$ cat src/rtl/led_pkg.sv
// Shared constants and types for the LED fade driver.
package led_pkg;

  localparam int unsigned LED_N_LEDS   = 16;
  localparam int unsigned LED_PWM_BITS = 8;
  localparam int unsigned CLK_HZ       = 100_000_000;
  localparam int unsigned LED_PWM_DIV  = 16;
  localparam int unsigned LED_FADE_DIV = 390_625;

  typedef logic [LED_PWM_BITS-1:0] led_level_t;

endpackage

$ cat src/rtl/led_fade_channel.sv
// One LED channel: level register with instant attack and linear decay, optional
// square-law gamma on the duty value, and the PWM comparator.
// Build option: define LED_FADE_GAMMA_EN for duty = (level*level) >> PWM_BITS.
module led_fade_channel
  import led_pkg::*;
#(
  parameter int unsigned PWM_BITS = LED_PWM_BITS
) (
  input  logic                i_clk,
  input  logic                i_rst,
  input  logic [PWM_BITS-1:0] i_target,
  input  logic                i_fade_tick,
  input  logic [PWM_BITS-1:0] i_pwm_cnt,
  output logic                o_led,
  output logic                o_match
);

  logic [PWM_BITS-1:0] level_q, level_d;
  logic [PWM_BITS-1:0] duty;
  logic                led_q;

  // Attack beats decay; decay only moves toward the target, so it never undershoots.
  always_comb begin
    level_d = level_q;
    if (level_q < i_target) begin
      level_d = i_target;
    end else if ((level_q > i_target) && i_fade_tick) begin
      level_d = level_q - PWM_BITS'(1);
    end
  end

`ifdef LED_FADE_GAMMA_EN
  logic [2*PWM_BITS-1:0] level_sq;
  assign level_sq = {{PWM_BITS{1'b0}}, level_q} * {{PWM_BITS{1'b0}}, level_q};
  assign duty     = level_sq[2*PWM_BITS-1:PWM_BITS];
`else
  assign duty = level_q;
`endif

  // Level register and registered PWM output.
  always_ff @(posedge i_clk or posedge i_rst) begin
    if (i_rst) begin
      level_q <= '0;
      led_q   <= 1'b0;
    end else begin
      level_q <= level_d;
      led_q   <= (duty > i_pwm_cnt);
    end
  end

  assign o_led   = led_q;
  assign o_match = (level_q == i_target);

endmodule

$ cat src/rtl/led_fade_driver.sv
// PWM LED driver with instant attack and linear decay per channel.
// Shared prescaler, PWM counter and fade tick live here; channels are replicated.
// Build option: LED_FADE_GAMMA_EN (see led_fade_channel) selects square-law duty.
module led_fade_driver
  import led_pkg::*;
#(
  parameter int unsigned N_LEDS   = LED_N_LEDS,
  parameter int unsigned PWM_BITS = LED_PWM_BITS,
  parameter int unsigned PWM_DIV  = LED_PWM_DIV,
  parameter int unsigned FADE_DIV = LED_FADE_DIV
) (
  input  logic                i_clk,
  input  logic                i_rst,
  input  logic [N_LEDS-1:0]   i_pattern,
  input  logic                i_enable,
  input  logic [PWM_BITS-1:0] i_brightness,
  output logic [N_LEDS-1:0]   o_led,
  output logic                o_idle
);

  localparam int unsigned PRESC_W = (PWM_DIV > 1) ? $clog2(PWM_DIV) : 1;
  localparam int unsigned FADE_W  = (FADE_DIV > 1) ? $clog2(FADE_DIV) : 1;
  localparam logic [PRESC_W-1:0] PRESC_MAX = PRESC_W'(PWM_DIV - 1);
  localparam logic [FADE_W-1:0]  FADE_MAX  = FADE_W'(FADE_DIV - 1);

  logic [PRESC_W-1:0]  presc_q, presc_d;
  logic [PWM_BITS-1:0] pwm_q, pwm_d;
  logic [FADE_W-1:0]   fade_q, fade_d;
  logic                presc_wrap;
  logic                fade_tick;
  logic                idle_q;
  logic [N_LEDS-1:0]   match;
  logic [PWM_BITS-1:0] target [N_LEDS];

  assign presc_wrap = (presc_q == PRESC_MAX);
  assign fade_tick  = (fade_q == FADE_MAX);

  // Free-running counters; pwm_cnt wraps naturally at its width.
  always_comb begin
    presc_d = presc_wrap ? '0 : presc_q + PRESC_W'(1);
    pwm_d   = presc_wrap ? pwm_q + PWM_BITS'(1) : pwm_q;
    fade_d  = fade_tick ? '0 : fade_q + FADE_W'(1);
  end

  // Counter and idle registers.
  always_ff @(posedge i_clk or posedge i_rst) begin
    if (i_rst) begin
      presc_q <= '0;
      pwm_q   <= '0;
      fade_q  <= '0;
      idle_q  <= 1'b1;
    end else begin
      presc_q <= presc_d;
      pwm_q   <= pwm_d;
      fade_q  <= fade_d;
      idle_q  <= &match;
    end
  end

  // Target mux: unlit or disabled channels fade toward zero.
  always_comb begin
    for (int i = 0; i < N_LEDS; i++) begin
      target[i] = (i_enable && i_pattern[i]) ? i_brightness : '0;
    end
  end

  for (genvar gi = 0; gi < N_LEDS; gi++) begin : g_ch
    led_fade_channel #(
      .PWM_BITS (PWM_BITS)
    ) u_ch (
      .i_clk       (i_clk),
      .i_rst       (i_rst),
      .i_target    (target[gi]),
      .i_fade_tick (fade_tick),
      .i_pwm_cnt   (pwm_q),
      .o_led       (o_led[gi]),
      .o_match     (match[gi])
    );
  end

  assign o_idle = idle_q;

endmodule

$ cat config.mk
export PLATFORM = asap7
export DESIGN_NAME = led_fade_driver
export DESIGN_NICKNAME = d
export VERILOG_FILES = /design/src/rtl/led_pkg.sv /design/src/rtl/led_fade_channel.sv /design/src/rtl/led_fade_driver.sv
export SDC_FILE = /design/constraint.sdc
export NUM_CORES = 1
export LEC_CHECK = 0
export BUFFER_PORTS_ARGS = -buffer_cell BUFx4_ASAP7_75t_R
export CAP_MARGIN = 20
export CORE_AREA = 1 1 28.5 28.7
export CORNER = BC
export DETAILED_ROUTE_END_ITERATION = 12
export DIE_AREA = 0 0 29.5 29.7
export SETUP_SLACK_MARGIN = 5.0
export SYNTH_ARGS = -nofsm -noshare
export SYNTH_HDL_FRONTEND = slang
export SYNTH_SLANG_ARGS = --single-unit
export TNS_END_PERCENT = 50
$ cat constraint.sdc
# times in ps, capacitances in fF
create_clock -name i_clk -period 740 [get_ports i_clk]
set_clock_uncertainty 15 [all_clocks]
set_input_delay 148 -clock i_clk [delete_from_list [all_inputs] [get_ports i_clk]]
set_output_delay 148 -clock i_clk [all_outputs]
set_load 1 [all_outputs]
## After elaboration in Yosys (flattened, before gate mapping)

Cells that the tools add are included.

| word-level totals | value |
|---|---|
| memory bits (read-only) | 0 |
| memories kept | 0 |
| input bits | 27 |
| memory bits (writable) | 0 |
| latch bits | 0 |
| output and inout bits | 17 |
| word-level logic and storage cells | 220 |
| bits in registers | 176 |

| cells by class | value |
|---|---|
| shifts and indexed selects | 0 |
| equal/unequal tests | 18 |
| bitwise logic cells | 0 |
| multiply operators | 0 |
| order comparisons | 48 |
| div/mod/pow operators | 0 |
| reduce and logical (&&, ||, !) cells | 49 |
| add/sub/neg operators | 19 |
| muxes and demuxes | 50 |

Operators by type and width:

| cell | count |
|---|---|
| 2-to-1 mux 8 bit | 48 |
| > comparator 8 bit | 32 |
| == test 8 bit | 16 |
| < comparator 8 bit | 16 |
| subtractor 8 x 1 -> 8 bit (second input constant) | 16 |
| logical AND 1 bit | 32 |
| nonzero test 2 bit | 16 |
| adder 19 x 1 -> 19 bit (second input constant) | 1 |
| == test 19 bit (second input constant) | 1 |
| 2-to-1 mux 19 bit | 1 |
| AND reduction 16 bit | 1 |
| adder 8 x 1 -> 8 bit (second input constant) | 1 |
| adder 4 x 1 -> 4 bit (second input constant) | 1 |
| == test 4 bit (second input constant) | 1 |
| 2-to-1 mux 4 bit | 1 |

## Depth between registers and ports, before layout

Gate-level depths: netlist (run 1).

| logic depth | value |
|---|---|
| depth in word-level cells | 6 |
| depth in mapped cells | 10 |
| mapped depth without buffers | 7 |

## Modules after synthesis

A second synthesis (run 1) with hierarchy kept.

| second synthesis, totals | value |
|---|---|
| cells, all modules | 1750 |
| area total of the unflattened synthesis | 244.594 um^2 |

By module, submodules not included:

| module | instances | area each (um^2) | cells an instance | seq. area each (um^2) |
|---|---|---|---|---|
| led_fade_channel | 16 | 13.035 | 91 | 3.412 |
| led_fade_driver | 1 | 36.042 | 294 | 12.131 |

## Least setup slack after synthesis (run 1)

No wires, ideal clock.

| path | value |
|---|---|
| path kind | input to register |
| from | input port i_brightness[4] |
| to | register g_ch[2].u_ch.level_q[6] |
| data required time | 710.2 ps |
| cell stages on the path | 9 |
| library setup time | 14.8 ps |
| data arrival time | 346.4 ps |
| slack | 363.8 ps |
| path buffers | 2 |
| path through | BUFx3 > BUFx2 > AND3x1 > OA22x2 > NAND2x1 > OA31x2 > AND5x1 > XNOR2x2 > AO21x1 |

| between the ends | value |
|---|---|
| word-level cells in the longest chain between the ends | 4 |
| elaborated cells on any way between the ends | 6 |
| classes of those cells | order compare: 2; mux: 2; reduce/logical: 2 |

RTL lines:

| element | RTL line | source |
|---|---|---|
| start, declared | led_fade_driver.sv:16 | `input logic [PWM_BITS-1:0] i_brightness,` |
| 2-to-1 mux 8 bit * | led_fade_driver.sv:63 | `target[i] = (i_enable && i_pattern[i]) ? i_brightness : '0;` |
| > comparator 8 bit | led_fade_channel.sv:27 | `end else if ((level_q > i_target) && i_fade_tick) begin` |
| logical AND 1 bit | led_fade_channel.sv:27 |  |
| nonzero test 2 bit (no line) | n/a |  |
| end signal, assigned | led_fade_channel.sv:46 | `level_q <= level_d;` |
| end, declared | led_fade_channel.sv:18 | `logic [PWM_BITS-1:0] level_q, level_d;` |

Mark *: on every way between the ends. The rest lies on a longest branch, timed or not.
A chain may end at the register's enable or synchronous reset.

## Worst setup path after layout (run 1)

| path | value |
|---|---|
| from | input port i_enable |
| to | register idle_q (netlist: o_idle) |

| between the ends | value |
|---|---|
| word-level cells in the longest chain between the ends | 4 |
| elaborated cells on any way between the ends | 49 |
| classes of those cells | eq/ne: 16; mux: 16; reduce/logical: 17 |

RTL lines:

| element | RTL line | source |
|---|---|---|
| start, declared | led_fade_driver.sv:15 | `input logic i_enable,` |
| logical AND 1 bit | led_fade_driver.sv:63 |  |
| 2-to-1 mux 8 bit | led_fade_driver.sv:63 |  |
| == test 8 bit | led_fade_channel.sv:52 | `assign o_match = (level_q == i_target);` |
| AND reduction 16 bit * | led_fade_driver.sv:56 | `idle_q <= &match;` |
| end signal, assigned | led_fade_driver.sv:56 |  |
| end, declared | led_fade_driver.sv:31 | `logic idle_q;` |

Marks and branches as above.

==> results.sh, run 1 <==
export IMPL_finalSetupViolCount=0
export IMPL_slew_viol_final=0
export IMPL_die_x_um=29.5
export IMPL_syn_cell_area_um2=262
export IMPL_synth_largest_area_cell="DFFASRHQNx1"
export IMPL_cpLargestDelayFamily="simple AND/OR/NAND/NOR gates"
export IMPL_crit_type="input port to register"
export IMPL_path_clk_slew_ps=12
export IMPL_critPathBufInv=1
export IMPL_routed_via_density=9.03
export IMPL_core_area_um2=755
export IMPL_yosysWarnings=1
export IMPL_grt_pass1_wl_um=10400
export IMPL_ant_nets=0
export IMPL_setup_worst_path_start_class="input port"
export IMPL_row_count=102
export IMPL_m3_length_um=3550
export IMPL_routed_wl_um=7090
export IMPL_crit_fanout=72
export IMPL_gr_total_overflow=0
export IMPL_cts_path_max_buffers=2
export IMPL_avgSynthCellArea_um2=0.126
export IMPL_cts_resized=0
export IMPL_yosysMostFrequentCell="AND3x1"
export IMPL_timing_hold_ws_ps=23.7
export IMPL_clock_latency_ps=65
export IMPL_postCtsSetupBuffers=0
export IMPL_io_buffers=43
export IMPL_drive_gt1_frac=0.325
export IMPL_worstPathArrival_ps=469
export IMPL_hold_class="register to register"
export IMPL_worstHoldStart="presc_q[0]"
export IMPL_fin_util=0.360
export IMPL_vias=21382
export IMPL_cellPowerDensity_nw_per_um2=9300
export IMPL_r2r_slack_ps=353
export IMPL_die_h_um=29.7
export IMPL_initial_core_util=0.347
export IMPL_wl_m4_um=825
export IMPL_worstPathRequired_ps=768
export IMPL_ys_ff_latch=176
export IMPL_pin_count=44
export IMPL_nets=2125
export IMPL_cts_hold_buf=0
export IMPL_reg2reg_depth=7
export IMPL_dp_cells=2335
export IMPL_finalHoldViolCount=0
export IMPL_end_kind="register"
export IMPL_synthTopCellsByArea="DFFASRHQNx1, XNOR2x2, AND3x1"
export IMPL_synth_common_cells="AND3x1, BUFx2, AO21x1"
export IMPL_synthDistinctLibCells=50
export IMPL_grt_max_degree=79
export IMPL_area_growth_pct=3.74
export IMPL_syn_inst=2074
export IMPL_fin_setup_tns_ps=0
export IMPL_dp_hpwl_um=4440
export IMPL_max_stage_delay_ps=79
export IMPL_cts_tree="done"
export IMPL_rsz0062_at_grt="no"
export IMPL_crit_reg2reg_launch="pwm_q[1]"
export IMPL_synthArstFlopShare=1.00
export IMPL_drt_m2_wl_um=2600
export IMPL_cap_viol_max_count=0
export IMPL_hold_depth=0
export IMPL_first_global_vias=18298
export IMPL_wl_per_cell_um=2.99
export IMPL_clock_fmax_ghz=2.27
export IMPL_worstMarginPinSlew_ps=210
export IMPL_grt_total_usage=0.0947
export IMPL_p_leak_uw=0.160
export IMPL_crit_path_cell_trace="BUFx4 > AND2x2 > AO33x2 > OR3x2 > OR3x1 > OR5x1 > NOR3x1"
export IMPL_min_to="presc_q[0]"
export IMPL_drtIter0Drc=578
export IMPL_yosysSeqAreaShare=0.255
export IMPL_status="complete, no violations"
export IMPL_fin_crit_ps=441
export IMPL_drtPass1Iterations=4
export IMPL_drc=0
export IMPL_cts_sinks=176
export IMPL_diodes=0
export IMPL_slew_headroom=0.345
export IMPL_p_total_uw=2530
export IMPL_irDropWorstVdd_mv=3.70
export IMPL_stdcell_count=2367
export IMPL_die_area_um2=876
export IMPL_period_share=0.596
export IMPL_cts_root_buffer="BUFx8"
export IMPL_gp_congestion=0.586
export IMPL_numCtsBuffers=17
export IMPL_synth_top_area_frac=0.255
export IMPL_top_layer_used="M6"
export IMPL_rr_endpoint="g_ch[1].u_ch.o_led"
export IMPL_ctsHtreeMaxLevel=4
export IMPL_crit_slowest_cell="AND2x2"
export IMPL_synth_flop_cell="DFFASRHQNx1"
## routing by layer
layer / GRT usage / up-vias
M7: 0 / -
M6: 0 / 0
M5: 0.0147 / 2
M4: 0.0260 / 133
M3: 0.196 / 1619
M2: 0.223 / 12176
M1: - / 7452
## metrics by stage
step | cell area, µm² | setup WS (ps)
finish | 272 | 299
CTS | 272 | 319
global route | 272 | 304
global placement | 265 | 261
detailed placement | 265 | 258
floorplan | 270 | 121
## worst max-delay path by stage
stage / from / to / slack (ps) / cells after the start
6_report: i_enable / o_idle / 299 / 7
5_1_grt: i_brightness[2] / o_idle / 304 / 8
4_1_cts: i_brightness[2] / o_idle / 319 / 8
3_5_place_dp: i_brightness[2] / o_idle / 258 / 8
3_3_place_gp: i_brightness[2] / o_idle / 261 / 8
2_1_floorplan: i_rst / o_idle / 121 / 1
## worst register-to-register path, delay by kind of cell, from the launching register on
family          cells  stage delay, ps
buf+inv             1             106
simple gates        2              27
flops               1             104
compound gates      4             126
## registers in the layout (all words and copies together), names as in the netlist
| register | cells |
|---|---|
| g_ch.u_ch.o_led | 16 |
| pwm_q | 8 |
| presc_q | 4 |
| o_idle | 1 |
| g_ch.u_ch.duty | 128 |
| fade_q | 19 |
## kinds of logic (layout without fill, tap and decap cells)
| group | count (synthesis) | in the layout | synth area share |
|---|---|---|---|
| simple gates | 735 | 735 | 0.264 |
| compound gates | 584 | 584 | 0.264 |
| buf+inv | 366 | 228 | 0.0908 |
| xor+xnor | 178 | 178 | 0.109 |
| flops | 176 | 176 | 0.255 |
| fa+ha+maj | 34 | 34 | 0.0170 |
| other cells | 1 | 176 | 0.000167 |
## area by class of cell
cell class | instances | area, µm²
Timing Repair Buffer | 49 | 5.03
Clock inverter | 10 | 0.919
Inverter | 147 | 6.52
Tie cell | 176 | 7.70
Clock buffer | 22 | 6.04
Multi-Input combinational cell | 1531 | 172
Tap cell | 256 | 7.46
Fill cell | 3580 | 484
Sequential cell | 176 | 66.7
## cells in the final DEF, fill, tap and decap left out, types with 24 or more instances in the layout
| cell | count |
|---|---|
| AND5x1 | 31 |
| AND4x1 | 41 |
| NAND2x1 | 132 |
| OAI21x1 | 28 |
| XNOR2x2 | 149 |
| XOR2x2 | 27 |
| INVx1 | 144 |
| AOI22x1 | 24 |
| OR4x1 | 47 |
| AOI21x1 | 35 |
| MAJx2 | 34 |
| AO21x1 | 182 |
| OR2x2 | 36 |
| OA21x2 | 85 |
| OR3x1 | 41 |
| OR5x1 | 58 |
| AND3x1 | 217 |
| AND2x2 | 98 |
| BUFx4 | 43 |
| DFFASRHQNx1 | 176 |
| TIEHIx1 | 176 |
| OA211x2 | 72 |
## power by group
part	switching (µW)	internal, µW	total, µW
sequential	235	428	664
clock	168	241	409
combinational	664	791	1450
No activity file was read; power rests on OpenSTA's default activity.
==> inputs of run 2 (changes only) <==
==> constraint.sdc (replaced) <==
# times in ps, capacitances in fF
create_clock -name i_clk -period 373 [get_ports i_clk]
set_clock_uncertainty 15 [all_clocks]
set_input_delay 74.6 -clock i_clk [delete_from_list [all_inputs] [get_ports i_clk]]
set_output_delay 74.6 -clock i_clk [all_outputs]
set_load 1 [all_outputs]
==> results.sh, run 2 (synthesis results as in run 1) <==
export IMPL_slew_viol_final=0
export IMPL_vias=21507
export IMPL_fill_cells=3646
export IMPL_wl_m4_um=822
export IMPL_cts_path_max_buffers=2
export IMPL_irDropWorstVdd_mv=7.02
export IMPL_end_kind="register"
export IMPL_m3_length_um=3520
export IMPL_routed_wl_um=7180
export IMPL_initial_core_util=0.347
export IMPL_cts_root_buffer="BUFx8"
export IMPL_drtIter0Drc=570
export IMPL_wl_per_cell_um=2.96
export IMPL_p_leak_uw=0.166
export IMPL_die_area_um2=876
export IMPL_ctsHtreeMaxLevel=4
export IMPL_pin_count=44
export IMPL_startpoint="fade_q[6]"
export IMPL_worstPathRequired_ps=405
export IMPL_cellPowerDensity_nw_per_um2=18200
export IMPL_layout_commonest_cell="AND3x1"
export IMPL_largest_reg_flops=128
export IMPL_fin_setup_tns_ps=0
export IMPL_routed_via_density=8.88
export IMPL_fin_crit_ps=318
export IMPL_io_buffers=43
export IMPL_hold_class="input port to async pin"
export IMPL_gp_congestion=0.585
export IMPL_grt_max_degree=68
export IMPL_crit_type="register to register"
export IMPL_finalSetupViolCount=0
export IMPL_cts_resized=0
export IMPL_crit_reg2reg_launch="fade_q[6]"
export IMPL_period_share=0.851
export IMPL_cts_tree="done"
export IMPL_first_global_vias=18542
export IMPL_area_growth_pct=6.58
export IMPL_clock_fmax_ghz=3.15
export IMPL_drive_gt1_frac=0.343
export IMPL_cts_sinks=176
export IMPL_grt_total_usage=0.0966
export IMPL_path_clk_slew_ps=12
export IMPL_die_h_um=29.7
export IMPL_timing_hold_ws_ps=12.2
export IMPL_drc=0
export IMPL_postCtsSetupBuffers=0
export IMPL_clock_latency_ps=67
export IMPL_ant_nets=0
export IMPL_drt_m2_wl_um=2670
export IMPL_row_count=102
export IMPL_status="complete, no violations"
export IMPL_setup_worst_path_start_class="register"
export IMPL_dp_hpwl_um=4990
export IMPL_worstMarginPinSlew_ps=177
export IMPL_numCtsBuffers=17
export IMPL_r2r_slack_ps=55
export IMPL_diodes=0
export IMPL_slew_headroom=0.447
export IMPL_gr_total_overflow=0
export IMPL_worstPathArrival_ps=350
export IMPL_nets=2181
export IMPL_cap_viol_max_count=0
export IMPL_cts_hold_buf=0
export IMPL_die_x_um=29.5
export IMPL_rsz0062_at_grt="no"
export IMPL_grt_pass1_wl_um=10600
export IMPL_finalHoldViolCount=0
export IMPL_crit_fanout=11
export IMPL_core_area_um2=755
export IMPL_final_cell_mix="AND3x1, AO21x1, DFFASRHQNx1, TIEHIx1, XNOR2x2"
export IMPL_drtPass1Iterations=4
==> run 2: cell count changes in the layout (fill, tap and decap cells not counted), sizes merged <==
cell     before  now
INV         157  154
BUF          71  123
CKINVDC       0    7
==> run 2: critical path: stages, from the launching register on <==
cell and delay, ps:
DFFASRHQNx1 52, OR4x1 32, OR4x1 32, OR3x1 52, AO31x2 40, OR4x1 31, XOR2x2 25, AO21x1 13
==> run 2: worst paths after layout <==
path | cells past startpoint | end
hold / removal | 2 | fade_q[1]
setup reg to reg | 7 | g_ch[12].u_ch.duty[4]
setup / recovery | 7 | g_ch[12].u_ch.duty[4]
max in group asynchronous | 3 | g_ch[4].u_ch.o_led
hold reg to reg | 0 | presc_q[0]
min in group i_clk | 0 | presc_q[0]
==> run 2: stage by stage <==
step	total power, µW	instances	setup slack [ps]	cell area (µm²)	util
floorplan	3940	2249	52.2	270	-
global placement	4200	2391	28.0	271	0.358
detailed placement	4230	2391	24.5	271	0.358
CTS	5070	2423	56.0	279	0.370
global route	5250	2423	48.1	279	0.370
finish	5080	2423	55.5	279	0.370
==> run 2: where the power goes <==
part	total, µW	internal, µW	leakage (µW)	switching (µW)
sequential	1300	849	0.0187	450
combinational	2950	1590	0.141	1360
clock	831	459	0.00689	372
total	5080	2900	0.166	2180
==> run 2: per-layer routing <==
metal  share of wire  vias to the layer above  track usage
M1                 -                     7564            -
M2              0.37                    12203        0.233
M3              0.49                     1599        0.193
M4              0.11                      137       0.0255
M5             0.023                        4       0.0202
M6                 0                        0            0
M7                 0                        -            0
==> run 2: layout make-up <==
type	instances	area, µm²	area share
multi-input combinational	1531	172	0.614
sequential	176	66.7	0.239
timing repair buffer	105	10.9	0.0389
tie	176	7.70	0.0276
tap	256	7.46	0.0267
inverter	147	6.53	0.0234
clock buffer	18	5.48	0.0196
clock inverter	14	3.05	0.0109
